==> config.mk <==
export PLATFORM = asap7
export DESIGN_NAME = keypad_emulator
export DESIGN_NICKNAME = d
export VERILOG_FILES = /design/src/rtl/keypad_pkg.sv /design/src/rtl/keypad_emulator.sv
export SDC_FILE = /design/constraint.sdc
export NUM_CORES = 1
export LEC_CHECK = 0
export BUFFER_PORTS_ARGS = -buffer_cell BUFx2_ASAP7_75t_R
export CORE_AREA = 1 1 7.8 8
export CORNER = TC
export CTS_CLUSTER_SIZE = 25
export DETAILED_ROUTE_END_ITERATION = 8
export DIE_AREA = 0 0 8.8 9
export PLACE_DENSITY = 0.63
export SKIP_LAST_GASP = 1
export SYNTH_ARGS = -nofsm -noshare
export SYNTH_HDL_FRONTEND = slang
export SYNTH_SLANG_ARGS = --single-unit
==> constraint.sdc <==
# times in ps, capacitances in fF
create_clock -name clk -period 520 [get_ports clk]
set_clock_uncertainty 15 [all_clocks]
set_input_delay 104 -clock clk [delete_from_list [all_inputs] [get_ports clk]]
set_output_delay 104 -clock clk [all_outputs]
set_load 1 [all_outputs]
==> src/rtl/keypad_pkg.sv <==
// -----------------------------------------------------------------------------
// keypad_pkg
// Shared key map for the 4x4 matrix keypad. Used by the keypad emulator and by
// the scanner so both sides agree on which (row, col) pair each key occupies.
//
// Layout (row/col encodings are one-hot, MSB = row0 / col0):
//             col0  col1  col2  col3
//   row0       1     2     3     A
//   row1       4     5     6     B
//   row2       7     8     9     C
//   row3       *     0     #     D
//
// Contents:
//   kp_state_e      emulator FSM states
//   KEY_*           4-bit key codes (0x0-0x9 digits, 0xA-0xD letters, 0xE '*', 0xF '#')
//   ROW_* / COL_*   one-hot row/column encodings
//   rowcol_t        packed {row, col} pair
//   key_to_rowcol   key code -> {row, col}
// -----------------------------------------------------------------------------
package keypad_pkg;

  typedef enum logic [1:0] {
    ST_IDLE    = 2'd0,
    ST_PRESS   = 2'd1,
    ST_RELEASE = 2'd2
  } kp_state_e;

  localparam logic [3:0] KEY_0    = 4'h0;
  localparam logic [3:0] KEY_1    = 4'h1;
  localparam logic [3:0] KEY_2    = 4'h2;
  localparam logic [3:0] KEY_3    = 4'h3;
  localparam logic [3:0] KEY_4    = 4'h4;
  localparam logic [3:0] KEY_5    = 4'h5;
  localparam logic [3:0] KEY_6    = 4'h6;
  localparam logic [3:0] KEY_7    = 4'h7;
  localparam logic [3:0] KEY_8    = 4'h8;
  localparam logic [3:0] KEY_9    = 4'h9;
  localparam logic [3:0] KEY_A    = 4'hA;
  localparam logic [3:0] KEY_B    = 4'hB;
  localparam logic [3:0] KEY_C    = 4'hC;
  localparam logic [3:0] KEY_D    = 4'hD;
  localparam logic [3:0] KEY_STAR = 4'hE;
  localparam logic [3:0] KEY_HASH = 4'hF;

  localparam logic [3:0] ROW_0 = 4'b1000;
  localparam logic [3:0] ROW_1 = 4'b0100;
  localparam logic [3:0] ROW_2 = 4'b0010;
  localparam logic [3:0] ROW_3 = 4'b0001;

  localparam logic [3:0] COL_0 = 4'b1000;
  localparam logic [3:0] COL_1 = 4'b0100;
  localparam logic [3:0] COL_2 = 4'b0010;
  localparam logic [3:0] COL_3 = 4'b0001;

  typedef struct packed {
    logic [3:0] row;
    logic [3:0] col;
  } rowcol_t;

  function automatic rowcol_t key_to_rowcol(input logic [3:0] key_code);
    rowcol_t rc;
    rc.row = ROW_3;
    rc.col = COL_3;
    case (key_code)
      KEY_1:    begin rc.row = ROW_0; rc.col = COL_0; end
      KEY_2:    begin rc.row = ROW_0; rc.col = COL_1; end
      KEY_3:    begin rc.row = ROW_0; rc.col = COL_2; end
      KEY_A:    begin rc.row = ROW_0; rc.col = COL_3; end
      KEY_4:    begin rc.row = ROW_1; rc.col = COL_0; end
      KEY_5:    begin rc.row = ROW_1; rc.col = COL_1; end
      KEY_6:    begin rc.row = ROW_1; rc.col = COL_2; end
      KEY_B:    begin rc.row = ROW_1; rc.col = COL_3; end
      KEY_7:    begin rc.row = ROW_2; rc.col = COL_0; end
      KEY_8:    begin rc.row = ROW_2; rc.col = COL_1; end
      KEY_9:    begin rc.row = ROW_2; rc.col = COL_2; end
      KEY_C:    begin rc.row = ROW_2; rc.col = COL_3; end
      KEY_STAR: begin rc.row = ROW_3; rc.col = COL_0; end
      KEY_0:    begin rc.row = ROW_3; rc.col = COL_1; end
      KEY_HASH: begin rc.row = ROW_3; rc.col = COL_2; end
      default:  begin rc.row = ROW_3; rc.col = COL_3; end  // KEY_D
    endcase
    return rc;
  endfunction

endpackage

==> src/rtl/keypad_emulator.sv <==
// -----------------------------------------------------------------------------
// keypad_emulator
// Emulates a human pressing one key of a 4x4 matrix keypad in front of a
// column-scanning controller. A requested key is held down until the scanner
// has seen it HOLD_MATCHES times (or TIMEOUT_CYCLES have elapsed), then the
// key is released for GAP_CYCLES before another request is taken.
//
// Parameters:
//   HOLD_MATCHES    column-match cycles the key stays pressed
//   GAP_CYCLES      release cycles after each key
//   TIMEOUT_CYCLES  maximum cycles spent in PRESS
//
// Ports:
//   clk        system clock, rising edge
//   rst        asynchronous reset, active low
//   en         enable; low freezes FSM/counters and forces row to 0000
//   key_valid  key request strobe
//   key_code   key to press (see keypad_pkg)
//   key_ready  request can be taken this cycle (IDLE and en)
//   col        one-hot column drive from the scanner
//   row        emulated row sense (combinational from col)
//   busy       FSM is not IDLE
//   done       one-cycle pulse: hold count completed, leaving PRESS
//   timeout    one-cycle pulse: timeout expired, leaving PRESS
// -----------------------------------------------------------------------------
module keypad_emulator
  import keypad_pkg::*;
#(
  parameter int HOLD_MATCHES   = 2,
  parameter int GAP_CYCLES     = 4,
  parameter int TIMEOUT_CYCLES = 64
) (
  input  logic       clk,
  input  logic       rst,
  input  logic       en,
  input  logic       key_valid,
  input  logic [3:0] key_code,
  output logic       key_ready,
  input  logic [3:0] col,
  output logic [3:0] row,
  output logic       busy,
  output logic       done,
  output logic       timeout
);

  localparam int MATCH_W = $clog2(HOLD_MATCHES + 1);
  // The cycle counter times the PRESS timeout and, after being cleared, the
  // RELEASE gap, so it is sized for whichever of the two is larger.
  localparam int CNT_MAX = (TIMEOUT_CYCLES > GAP_CYCLES) ? TIMEOUT_CYCLES : GAP_CYCLES;
  localparam int CNT_W   = $clog2(CNT_MAX + 1);

  // Compare against "last value before the limit" so the transition happens
  // on the cycle the count would reach the limit.
  localparam logic [MATCH_W-1:0] HOLD_LAST = MATCH_W'(HOLD_MATCHES - 1);
  localparam logic [CNT_W-1:0]   TMO_LAST  = CNT_W'(TIMEOUT_CYCLES - 1);
  localparam logic [CNT_W-1:0]   GAP_LAST  = CNT_W'(GAP_CYCLES - 1);

  // With no gap configured the key goes straight back to IDLE.
  localparam kp_state_e AFTER_PRESS = (GAP_CYCLES == 0) ? ST_IDLE : ST_RELEASE;

  kp_state_e          state_reg,      state_next;
  logic [MATCH_W-1:0] match_cnt_reg,  match_cnt_next;
  logic [CNT_W-1:0]   tmo_cnt_reg,    tmo_cnt_next;
  logic [3:0]         target_row_reg, target_row_next;
  logic [3:0]         target_col_reg, target_col_next;

  logic    col_match;
  logic    hold_hit;
  logic    tmo_hit;
  logic    done_int;
  logic    timeout_int;
  rowcol_t decoded;

  assign decoded = key_to_rowcol(key_code);

  // target_col is always one-hot while in PRESS, so equality alone already
  // rejects non-one-hot columns; the zero test keeps that true even for the
  // all-zero column bus.
  assign col_match = (state_reg == ST_PRESS) && (col == target_col_reg) && (col != 4'b0000);
  assign hold_hit  = col_match && (match_cnt_reg == HOLD_LAST);
  assign tmo_hit   = (tmo_cnt_reg == TMO_LAST);

  assign row       = (col_match && en) ? target_row_reg : 4'b0000;
  assign key_ready = (state_reg == ST_IDLE) && en;
  assign busy      = (state_reg != ST_IDLE);
  assign done      = done_int;
  assign timeout   = timeout_int;

  // State register
  always_ff @(posedge clk or negedge rst) begin
    if (!rst) begin
      state_reg      <= ST_IDLE;
      match_cnt_reg  <= '0;
      tmo_cnt_reg    <= '0;
      target_row_reg <= 4'b0000;
      target_col_reg <= 4'b0000;
    end else begin
      state_reg      <= state_next;
      match_cnt_reg  <= match_cnt_next;
      tmo_cnt_reg    <= tmo_cnt_next;
      target_row_reg <= target_row_next;
      target_col_reg <= target_col_next;
    end
  end

  // Next-state and pulse outputs. Everything holds while en is low.
  always_comb begin
    state_next      = state_reg;
    match_cnt_next  = match_cnt_reg;
    tmo_cnt_next    = tmo_cnt_reg;
    target_row_next = target_row_reg;
    target_col_next = target_col_reg;
    done_int        = 1'b0;
    timeout_int     = 1'b0;

    if (en) begin
      case (state_reg)
        ST_IDLE: begin
          if (key_valid) begin
            target_row_next = decoded.row;
            target_col_next = decoded.col;
            match_cnt_next  = '0;
            tmo_cnt_next    = '0;
            state_next      = ST_PRESS;
          end
        end

        ST_PRESS: begin
          // Hold completion is checked first so it wins over a
          // simultaneous timeout.
          if (hold_hit) begin
            done_int       = 1'b1;
            match_cnt_next = '0;
            tmo_cnt_next   = '0;
            state_next     = AFTER_PRESS;
          end else if (tmo_hit) begin
            timeout_int    = 1'b1;
            match_cnt_next = '0;
            tmo_cnt_next   = '0;
            state_next     = AFTER_PRESS;
          end else begin
            if (col_match) begin
              match_cnt_next = match_cnt_reg + MATCH_W'(1);
            end
            tmo_cnt_next = tmo_cnt_reg + CNT_W'(1);
          end
        end

        ST_RELEASE: begin
          if (tmo_cnt_reg == GAP_LAST) begin
            tmo_cnt_next = '0;
            state_next   = ST_IDLE;
          end else begin
            tmo_cnt_next = tmo_cnt_reg + CNT_W'(1);
          end
        end

        default: begin
          state_next = ST_IDLE;
        end
      endcase
    end
  end

endmodule

# --- After elaboration in Yosys (flattened, before gate mapping) ---
# Memory sizes are Yosys's and may differ from the RTL's. A register that Yosys moved wholly into a read port is not among the register bits.
# Cells that the tools add are included.
# W data, S select, Z words.
word_totals:
  ff_bits: 11
  rom_bits: 128
  in_bits: 12
  out_inout_bits: 8
  word_cells: 54
  n_memories: 1
memory_table:
  columns: ["name", "depth", "word_bits", "read_ports", "rd_clocked_by_memory_dff", "wr", "line", "rtl"]
  rows:
  - ["(no name shown)", 16, 8, 1, 1, 0, "keypad_pkg.sv:64", "case (key_code)"]
classes:
  n_addsub: 2
  eq_ne: 10
  mux: 23
  n_reduce_logical: 15
op_table:
  columns: ["operator", "count"]
  rows:
  - ["$mux W7", 4]
  - ["$pmux W7 S3", 1]
  - ["$mux W2", 8]
  - ["$reduce_and A4 Y1", 2]
  - ["$add A7 B1 Y7 const B", 1]
  - ["$eq A7 B2 Y1 const B", 1]
  - ["$eq A7 B6 Y1 const B", 1]
  - ["$mux W1", 7]
  - ["$pmux W2 S3", 1]
  - ["$reduce_and A3 Y1", 2]
  - ["$logic_and A1 B1 Y1", 5]
  - ["$eq A2 B1 Y1 const B", 2]
  - ["$eq A4 B4 Y1", 1]
  - ["$mux W4", 1]
  - ["$ne A2 B2 Y1 const B", 2]
  - ["$ne A4 B4 Y1 const B", 1]
  - ["$pmux W2 S2", 1]
  - ["$reduce_bool A2 Y1", 2]
  - ["$reduce_bool A4 Y1", 1]
  - ["$ne A3 B3 Y1 const B", 1]
  - ["$reduce_bool A3 Y1", 1]
  - ["$add A2 B1 Y2 const B", 1]
  - ["$eq A2 B2 Y1 const B", 1]
  - ["$logic_not A2 Y1", 1]
  - ["$logic_not A1 Y1", 1]

# --- Longest topological paths before layout ---
# Gate-level depths: netlist of run 1.
logic_depth:
  depth_word: 7
  mapped_depth: 7
  mapped_depth_nobuf: 5

# --- Least setup slack after synthesis of run 1 ---
# Ideal clock, no wire load.
synth_timing:
  kind: "input port to output port"
  startpoint: "input port col[2]"
  endpoint: "output port done"
  arrival_time_ps: 234.7
  t_required_ps: 401.0
  slack_ps: 166.3
  stages: 4
  path_buffers: 0
  cell_sequence: "XOR2x2 -> AND3x1 -> AND3x1 -> AND4x1"
synth_via:
  elab_chain_cells: 7
  elab_cells_between_ends: 8
  cone_classes: "eq/ne (1); mux (3); reduce/logical (4)"
synth_rtl:
  columns: ["item", "line", "rtl"]
  rows:
  - ["start: declaration", "keypad_emulator.sv:39", "input logic [3:0] col,"]
  - ["$eq A4 B4 Y1", "keypad_emulator.sv:79", "assign col_match = (state_reg == ST_PRESS) && (col == target_col_reg) && (col != 4'b0000);"]
  - ["$logic_and A1 B1 Y1", "keypad_emulator.sv:79", null]
  - ["$logic_and A1 B1 Y1 *", "keypad_emulator.sv:79", null]
  - ["$logic_and A1 B1 Y1 *", "keypad_emulator.sv:80", "assign hold_hit = col_match && (match_cnt_reg == HOLD_LAST);"]
  - ["$mux W1 *", "keypad_emulator.sv:131", "if (hold_hit) begin"]
  - ["$mux W1 *", "keypad_emulator.sv:117", "case (state_reg)"]
  - ["$mux W1 *", "keypad_emulator.sv:116", "if (en) begin"]
  - ["end: declaration", "keypad_emulator.sv:42", "output logic done,"]
# Mark *: on every way between the ends. The rest lies on a longest branch, timed or not.

# --- Final worst setup path of run 1 ---
layout_timing:
  startpoint: "register state_reg[0]"
  endpoint: "output port row[2]"
layout_via:
  elab_chain_cells: 5
layout_rtl:
  columns: ["item", "line", "rtl"]
  rows:
  - ["start: declaration", "keypad_emulator.sv:61", "kp_state_e state_reg, state_next;"]
  - ["start signal: assignment", "keypad_emulator.sv:98", "state_reg <= state_next;"]
  - ["$eq A2 B1 Y1", "keypad_emulator.sv:79", null]
  - ["$logic_and A1 B1 Y1 (2 in a row)", "keypad_emulator.sv:79", null]
  - ["$logic_and A1 B1 Y1", "keypad_emulator.sv:83", "assign row = (col_match && en) ? target_row_reg : 4'b0000;"]
  - ["$mux W4", "keypad_emulator.sv:83", null]
  - ["end: declaration", "keypad_emulator.sv:40", "output logic [3:0] row,"]
# No other way between the ends.

==> results.sh, run 1 <==
export IMPL_status="completed"
export IMPL_h_tree_depth=1
export IMPL_io_buffers=19
export IMPL_viasPerCell=6.23
export IMPL_multi_input_area_um2=11.3
export IMPL_fin_nets=202
export IMPL_p_per_area_nw_per_um2=7810
export IMPL_wl_per_cell_um=1.47
export IMPL_max_freq_mhz=2310
export IMPL_dr_pass1_iters=2
export IMPL_critPathKind="reg -> out"
export IMPL_setup_tns_ps=0
export IMPL_hold_path_class="reg -> reg"
export IMPL_post_cts_hold_buffer_count=0
export IMPL_ys_ff_latch=19
export IMPL_ys_warn_count=1
export IMPL_grt_usage_pct=5.88
export IMPL_ys_top_cells_by_count="DFFASRHQNx1 (19), INVx1 (18), AND3x1 (13), NAND2x1 (12)"
export IMPL_worst_slew_pin_slew_ps=103
export IMPL_rsz0062_at_grt="false"
export IMPL_grt_pass1_vias=1433
export IMPL_start_kind="register"
export IMPL_worstPathRequired_ps=401
export IMPL_path_buf_inv=2
export IMPL_cts_buffers_inserted=3
export IMPL_slew_headroom_pct=67.8
export IMPL_drv_cap=0
export IMPL_yosys_cell_count_top_type="DFFASRHQNx1"
export IMPL_utilization_pct=51.0
export IMPL_path_clk_slew_ps=32
export IMPL_ant_nets=0
export IMPL_slew_viol_final=0
export IMPL_syn_to_final_growth_pct=15.8
export IMPL_placed_area_um2=22.9
export IMPL_die_area_um2=79.2
export IMPL_root_buffer="BUFx2"
export IMPL_die_y_um=9
export IMPL_period_share_pct=83.2
export IMPL_overflow=0
export IMPL_critPathMaxStageDelay_ps=90
export IMPL_crit_path_end_kind="output pin"
export IMPL_ys_top_cells_by_area="DFFASRHQNx1 (36%), AND3x1 (5.7%), NAND2x1 (5.2%)"
export IMPL_r2r_slack_ps=215
export IMPL_ctsLongestPathBuffers=2
export IMPL_first_iter_violations=10
export IMPL_routabilityCongestion=0.502
export IMPL_drive_gt1_share_pct=29.1
export IMPL_design_core_area_um2=45.6
export IMPL_arrival_ps=314
export IMPL_largest_reg_flops=7
export IMPL_irDropWorstVdd_mv=1.42
export IMPL_dp_hpwl_um=286
export IMPL_grt_pass1_wl_um=604
export IMPL_cts_tree="built"
export IMPL_num_fill_cells=261
export IMPL_cts_setup_buffers=0
export IMPL_drc=0
export IMPL_synth_top_area_cell="DFFASRHQNx1"
export IMPL_finalSetupViolations=0
export IMPL_slowest_stage="DFFASRHQNx1"
export IMPL_post_route_min_period_ps=433
export IMPL_synth_top_area_share_pct=35.9
export IMPL_final_cells=239
export IMPL_rows=25
export IMPL_seq_area_frac_synth_pct=35.9
export IMPL_async_reset_ff_share_pct=100
export IMPL_syn_area_um2=20.1
export IMPL_place_ws_ps=122
export IMPL_fin_area_um2=23.2
export IMPL_path_cells="INVx1 -> AND4x1 -> AND3x1 -> NAND2x1 -> NOR2x1 -> BUFx2"
export IMPL_initial_utilization_pct=44.0
export IMPL_dp_cells=235
export IMPL_route_final_wire_length_um=352
export IMPL_ios=20
export IMPL_cp_max_fo=7
export IMPL_grt_max_degree=20
export IMPL_num_vias=1488
export IMPL_fp_dieW_um=8.80
export IMPL_ctsResizeCount=0
export IMPL_clock_latency_ps=46
export IMPL_syn_area_per_cell_um2=0.128
export IMPL_cp_top_family="simple AND/OR/NAND/NOR gates"
export IMPL_cts_sinks=19
export IMPL_ys_flop_type="DFFASRHQNx1"
export IMPL_layout_setup_ws_ps=87.4
export IMPL_n_antenna_cell=0
export IMPL_regArea_um2=7.20
export IMPL_synth_cells=157
export IMPL_leakagePower_nw=15.6
export IMPL_hold_viol=0
export IMPL_yosysUniqueCellTypes=28
metal layers:
metal | share of wire, % | wire [um] | global-route usage [%] | vias to the layer above
M1 | - | - | - | 593
M2 | 35 | 123 | 11.0 | 815
M3 | 54 | 189 | 13.6 | 67
M4 | 6.5 | 23 | 1.41 | 13
M5 | 4.3 | 15 | 2.36 | 0
M6 | 0 | 0 | 0 | 0
M7 | 0 | 0 | 0 | -
per-stage QoR:
stage / power (mW) / hold slack [ps]
final: 0.182 / 43.8
after global routing: 0.190 / 44.0
after CTS: 0.183 / 43.5
after detailed placement: 0.162 / 45.6
after global placement: 0.161 / 45.1
after floorplan: 0.155 / 43.2
cell usage in the layout (no fill, tap or decap), types with 8 or more instances in the layout:
cell type / instances
OA21x2: 9
AO21x1: 8
TIEHIx1: 19
INVx1: 18
NOR2x1: 9
BUFx2: 23
NAND2x1: 12
DFFASRHQNx1: 19
AND3x1: 13
where the power goes:
part | internal (mW) | total (mW) | switching (mW)
Sequential | 0.0576 | 0.0776 | 0.0199
Clock | 0.00787 | 0.0208 | 0.0130
Combinational | 0.0413 | 0.0832 | 0.0418
cells by family after synthesis:
logic type	Yosys count	share of synthesized area, %
xor+xnor	5	4.00
buf+inv	27	7.63
compound gates	44	24.5
other cells	1	0.218
flops	19	35.9
simple gates	61	27.8
path summary, 6_finish.rpt:
kind	from	cells past startpoint	endpoint
min in group asynchronous	rst	1	tmo_cnt_reg[4]$_DFFE_PN0P_
setup / recovery	state_reg[0]$_DFFE_PN0P_	6	row[2]
max in group asynchronous	rst	1	target_col_reg[2]$_DFFE_PN0P_
hold / removal	target_row_reg[2]$_DFFE_PN0P_	1	target_row_reg[2]$_DFFE_PN0P_
hold reg to reg	target_row_reg[2]$_DFFE_PN0P_	1	target_row_reg[2]$_DFFE_PN0P_
setup reg to reg	tmo_cnt_reg[0]$_DFFE_PN0P_	5	state_reg[1]$_DFFE_PN0P_
layout make-up:
cell class	instances	area share [%]
tie cells	19	3.58
flip-flops and latches	19	31.0
multi-input cells	110	48.6
inverters	18	3.39
clock buffers	4	1.25
well taps	50	6.27
repair buffers	19	5.96
Note: power is estimated with default switching activity, not from simulation.
==> run 2: changes to the inputs <==
Settings changed: ABC_AREA set to 1, CORE_AREA 1 1 7.8 8 to 1 1 8.1 8.3, DIE_AREA 0 0 8.8 9 to 0 0 9.1 9.3, PLACE_DENSITY 0.63 to 0.62.
Clock period 520 ps to 440 ps, I/O delays scaled along.
==> run 2 against run 1 <==
Effect of this change:
- final area is 9.5% higher
- area after synthesis rose by 7.5%
- sequential share of layout area is 2.7 points lower
- largest cell class unchanged
- register-to-register slack lost 86 ps
- critical endpoint is now timeout
- global-route usage is 0.17 points higher
- via count rose by 3.4%
- die area rose by 6.9%
==> results.sh, run 2 <==
export IMPL_status="completed"
export IMPL_grt_pass1_wl_um=646
export IMPL_power_switching_mw=0.119
export IMPL_r2r_end="state_reg[1]$_DFFE_PN0P_"
export IMPL_post_cts_hold_buffer_count=0
export IMPL_fp_dieW_um=9.10
export IMPL_swShare_pct=46.5
export IMPL_synth_cells=170
export IMPL_grt_busiest_layer="M2"
export IMPL_period_share_pct=93.9
export IMPL_ys_top_cells_by_count="INVx1 (26), NOR2x1 (21), DFFASRHQNx1 (19), NAND2x1 (19), OAI21x1 (12)"
export IMPL_yosys_cell_count_top_type="INVx1"
export IMPL_ctsLongestPathBuffers=2
export IMPL_h_tree_depth=1
export IMPL_ys_warn_count=1
export IMPL_critPathKind="reg -> out"
export IMPL_ys_top_cells_by_area="DFFASRHQNx1 (33%), NOR2x1 (8.5%), NAND2x1 (7.7%)"
export IMPL_ys_flop_type="DFFASRHQNx1"
export IMPL_pwr_share_clk_pct=10.1
export IMPL_r2r_start="tmo_cnt_reg[0]$_DFFE_PN0P_"
export IMPL_grt_pass1_vias=1486
export IMPL_route_final_wire_length_um=398
export IMPL_ctsResizeCount=0
export IMPL_slowest_stage="DFFASRHQNx1"
export IMPL_async_reset_ff_share_pct=100
export IMPL_syn_area_per_cell_um2=0.127
export IMPL_finalSetupViolations=0
export IMPL_synth_top_area_share_pct=33.4
export IMPL_first_iter_violations=29
export IMPL_arrival_ps=310
export IMPL_hold_path_class="in -> async"
export IMPL_intPower_mw=0.137
export IMPL_rsz0062_at_grt="false"
export IMPL_crit_end="timeout"
export IMPL_ant_nets=0
export IMPL_m4_length_um=23
export IMPL_m3_usage_pct=11.7
export IMPL_hold_viol=0
export IMPL_path_clk_slew_ps=34
export IMPL_regArea_um2=7.20
export IMPL_max_freq_mhz=2420
export IMPL_m2_usage_pct=14.1
export IMPL_die_y_um=9.30
export IMPL_p_comb_share_pct=54.3
export IMPL_fin_nets=224
export IMPL_worst_r2r_path_depth=9
export IMPL_design_core_area_um2=49.7
export IMPL_clock_latency_ps=47
export IMPL_crit_path_end_kind="output pin"
export IMPL_r2r_slack_ps=129
export IMPL_dp_hpwl_um=315
export IMPL_grt_usage_pct=6.05
export IMPL_initial_utilization_pct=43.4
export IMPL_p_per_area_nw_per_um2=10000
export IMPL_post_route_min_period_ps=413
export IMPL_crit_start="target_col_reg[0]$_DFFE_PN0P_"
export IMPL_drc=0
export IMPL_slew_headroom_pct=71.5
export IMPL_die_area_um2=84.6
export IMPL_dr_pass1_iters=3
export IMPL_path_buf_inv=2
export IMPL_cp_max_fo=5
export IMPL_overflow=0
export IMPL_layout_commonest_cell="INVx1"
export IMPL_seqPwrFrac_pct=35.6
export IMPL_setup_tns_ps=0
export IMPL_num_vias=1538
export IMPL_grt_max_degree=20
export IMPL_gr_usage_m4_pct=1.56
export IMPL_rows=26
export IMPL_power_total_mw=0.255
export IMPL_syn_to_final_growth_pct=18.0
export IMPL_worst_slew_pin_slew_ps=91.1
export IMPL_synth_top_area_cell="DFFASRHQNx1"
export IMPL_largest_reg_flops=7
export IMPL_multi_input_area_um2=12.6
export IMPL_routabilityCongestion=0.518
export IMPL_irDropWorstVdd_mv=1.96
export IMPL_path_common_cell="NOR2x1"
export IMPL_ys_ff_latch=19
export IMPL_holdWs_ps=31.7
export IMPL_cts_tree="built"
export IMPL_critPathMaxStageDelay_ps=88
export IMPL_seq_area_frac_synth_pct=33.4
export IMPL_worstPathRequired_ps=337
export IMPL_cp_top_family="simple AND/OR/NAND/NOR gates"
export IMPL_n_antenna_cell=0
export IMPL_wl_m3_um=195
export IMPL_root_buffer="BUFx2"
export IMPL_path_cells="NOR2x1 -> INVx1 -> NAND2x1 -> NOR2x1 -> NAND2x1 -> NOR3x1 -> NOR2x1 -> AND3x1 -> BUFx2"
export IMPL_start_kind="register"
export IMPL_syn_area_um2=21.6
export IMPL_ios=20
export IMPL_leakagePower_nw=17.0
export IMPL_num_fill_cells=273
export IMPL_viasPerCell=5.85
export IMPL_yosysUniqueCellTypes=31
export IMPL_drive_gt1_share_pct=25.6
export IMPL_slew_viol_final=0
export IMPL_drt_m2_wl_um=164
export IMPL_cts_buffers_inserted=3
export IMPL_drv_cap=0
export IMPL_cts_sinks=19
export IMPL_io_buffers=19
export IMPL_wl_per_cell_um=1.51
export IMPL_crit_cells=9
export IMPL_final_cell_mix="INVx1 (26), BUFx2 (23), NOR2x1 (21)"
[run 2: stage by stage]
stage / util, % / area (um^2) / setup WS (ps) / instances
4_1_cts: 50.7 / 25.2 / 3.52 / 260
2_1_floorplan: - / 22.4 / 95.9 / 188
6_report: 51.2 / 25.4 / 26.7 / 263
5_1_grt: 51.2 / 25.4 / 14.8 / 263
3_5_place_dp: 50.1 / 24.9 / 62.0 / 256
3_3_place_gp: 50.1 / 24.9 / 63.7 / 256
[run 2: metal layers]
layer	up-vias	part of all wire (%)
M7	-	0
M6	0	0
M5	0	3.8
M4	15	5.8
M3	53	49
M2	858	41
M1	612	-
[run 2: worst min path at each step]
stage                                  startpoint                       endpoint  slack, ps  cells after the start
floorplan           target_row_reg[1]$_DFFE_PN0P_  target_row_reg[1]$_DFFE_PN0P_         40                      1
global placement    target_row_reg[1]$_DFFE_PN0P_  target_row_reg[1]$_DFFE_PN0P_         42                      1
detailed placement  target_row_reg[2]$_DFFE_PN0P_  target_row_reg[2]$_DFFE_PN0P_         42                      1
CTS                                           rst  target_col_reg[1]$_DFFE_PN0P_         31                      1
global route                                  rst   match_cnt_reg[1]$_DFFE_PN0P_         31                      1
finish                                        rst   match_cnt_reg[0]$_DFFE_PN0P_         32                      1
[run 2: kinds of logic after synthesis]
family,after synthesis,synth area share [%]
XOR/XNOR,6,4.46
AND/OR/NAND/NOR,69,31.4
AO/OA/AOI/OAI,43,22.7
other,1,0.203
buffers and inverters,32,7.84
flip-flops,19,33.4
[run 2: layout make-up]
cell class	instances	share of cell area [%]
Multi-Input combinational cell	118	49.6
Tie cell	19	3.27
Inverter	29	5.21
Sequential cell	19	28.3
Clock buffer	4	1.15
Timing Repair Buffer	22	6.48
Tap cell	52	5.96
[run 2: timing repair]
item | 4_1_cts | 5_1_grt
setup buffers | 0 | 3
endpoints found under the setup margin | 0 | 1
hold endpoints to repair | 0 | 0
[run 2: power groups by stage]
stage | combinational (mW) | clock [mW] | sequential [mW]
final | 0.139 | 0.0257 | 0.0909
after global routing | 0.146 | 0.0277 | 0.0925
after CTS | 0.130 | 0.0264 | 0.0941
after detailed placement | 0.130 | 0 | 0.0958
after global placement | 0.128 | 0 | 0.0948
after floorplan | 0.121 | 0 | 0.0905
==> run 3: changes to the inputs <==
Settings changed: CELL_PAD_IN_SITES_DETAIL_PLACEMENT set to 0, CELL_PAD_IN_SITES_GLOBAL_PLACEMENT set to 1, PLACE_DENSITY 0.62 to 0.75, SETUP_SLACK_MARGIN set to 10.0.
==> run 3 against run 2 <==
Effect of this change:
- combinational power about the same
- flip-flop and latch count is the same
- global-route usage is 0.12 points higher
- critical path type unchanged
- largest cell class unchanged
- largest power group unchanged
- highest routed layer unchanged
==> results.sh, run 3 (synthesis results as in run 2) <==
export IMPL_drc=0
export IMPL_start_kind="register"
export IMPL_path_common_cell="NOR2x1"
export IMPL_slew_headroom_pct=73.2
export IMPL_layout_setup_ws_ps=26.2
export IMPL_design_core_area_um2=49.7
export IMPL_period_share_pct=94.0
export IMPL_cts_sinks=19
export IMPL_layout_commonest_cell="INVx1"
export IMPL_drv_cap=0
export IMPL_viasPerCell=5.75
export IMPL_path_cells="NOR2x1 -> INVx1 -> NAND2x1 -> NOR2x1 -> NAND2x1 -> NOR3x1 -> NOR2x1 -> AND3x1 -> BUFx2"
export IMPL_path_buf_inv=2
export IMPL_hold_path_class="in -> async"
export IMPL_grt_pass1_wl_um=663
export IMPL_hold_viol=0
export IMPL_setup_tns_ps=0
export IMPL_initial_utilization_pct=43.4
export IMPL_dr_pass1_iters=3
export IMPL_largest_reg_flops=7
export IMPL_slew_viol_final=0
export IMPL_p_per_area_nw_per_um2=9990
export IMPL_arrival_ps=311
export IMPL_ios=20
export IMPL_max_freq_mhz=2420
export IMPL_rows=26
export IMPL_path_clk_slew_ps=34
export IMPL_cts_setup_buffers=2
export IMPL_status="completed"
export IMPL_ctsResizeCount=0
export IMPL_grt_usage_pct=6.17
export IMPL_num_fill_cells=273
export IMPL_fp_dieW_um=9.10
export IMPL_cts_tree="built"
export IMPL_n_antenna_cell=0
export IMPL_holdWs_ps=29.7
export IMPL_wl_per_cell_um=1.52
export IMPL_cp_max_fo=5
export IMPL_critPathKind="reg -> out"
export IMPL_first_iter_violations=9
export IMPL_place_ws_ps=61.1
export IMPL_cp_top_family="simple AND/OR/NAND/NOR gates"
export IMPL_regArea_um2=7.20
export IMPL_finalSetupViolations=0
export IMPL_ctsLongestPathBuffers=2
export IMPL_worstPathRequired_ps=337
export IMPL_drive_gt1_share_pct=25.2
export IMPL_grt_pass1_vias=1474
export IMPL_num_vias=1506
export IMPL_irDropWorstVdd_mv=1.63
export IMPL_routabilityCongestion=0.524
export IMPL_dp_hpwl_um=311
export IMPL_leakagePower_nw=16.9
export IMPL_slowest_stage="DFFASRHQNx1"
export IMPL_post_cts_hold_buffer_count=0
export IMPL_multi_input_area_um2=12.6
export IMPL_clock_latency_ps=47
export IMPL_io_buffers=19
export IMPL_post_route_min_period_ps=414
export IMPL_critPathMaxStageDelay_ps=88
export IMPL_root_buffer="BUFx2"
export IMPL_die_area_um2=84.6
export IMPL_grt_max_degree=20
export IMPL_final_cell_mix="INVx1 (26), BUFx2 (23), NOR2x1 (21)"
export IMPL_crit_path_end_kind="output pin"
export IMPL_cts_buffers_inserted=3
export IMPL_die_y_um=9.30
export IMPL_fin_nets=223
export IMPL_syn_to_final_growth_pct=17.6
export IMPL_worst_slew_pin_slew_ps=85.9
export IMPL_route_final_wire_length_um=397
export IMPL_ant_nets=0
export IMPL_rsz0062_at_grt="false"
export IMPL_overflow=0
export IMPL_h_tree_depth=1
export IMPL_power_total_mw=0.253
run 3: stage by stage:
step / cells / area (um^2) / util, %
after detailed placement: 256 / 24.9 / 50.1
after CTS: 262 / 25.4 / 51.1
after floorplan: 188 / 22.4 / -
after global placement: 256 / 24.9 / 50.1
after global routing: 262 / 25.4 / 51.1
final: 262 / 25.4 / 51.1
run 3: power by group:
group          total [mW]  internal, mW  switching (mW)
combinational       0.138        0.0570          0.0805
clock              0.0257       0.00930          0.0164
sequential         0.0900        0.0688          0.0213
total               0.253         0.135           0.118
run 3: layer usage:
layer,up-vias,GRT usage (%),wire length [um]
M7,-,0,0
M6,0,0,0
M5,0,2.00,13
M4,16,1.86,31
M3,63,11.7,192
M2,817,14.7,160
M1,610,-,-
run 3: cell type report:
cell class                 instances  area share, %
clock buffer                       4           1.15
inverter                          29           5.23
multi-input combinational        118           49.8
sequential                        19           28.4
tap                               52           5.98
tie                               19           3.28
timing repair buffer              21           6.15
run 3: worst paths after layout:
check	start	to	slack, ps	cells after the start
setup / recovery	target_col_reg[0]$_DFFE_PN0P_	timeout	26	9
hold / removal	rst	target_col_reg[0]$_DFFE_PN0P_	30	1
setup reg to reg	tmo_cnt_reg[0]$_DFFE_PN0P_	state_reg[1]$_DFFE_PN0P_	136	9
hold reg to reg	target_row_reg[2]$_DFFE_PN0P_	target_row_reg[2]$_DFFE_PN0P_	40	1
max in group asynchronous	rst	tmo_cnt_reg[3]$_DFFE_PN0P_	356	1
min in group clk	target_row_reg[2]$_DFFE_PN0P_	target_row_reg[2]$_DFFE_PN0P_	40	1
run 3: worst reg2reg max path, stage by stage (launching register included):
cell         delay (ps)
DFFASRHQNx1          87
NOR2x2               27
NAND2x2              18
NOR2x2               15
NAND2x1              18
OAI21x1              27
INVx2                14
AOI21x1              36
NAND3x1              17
NAND2x1              15
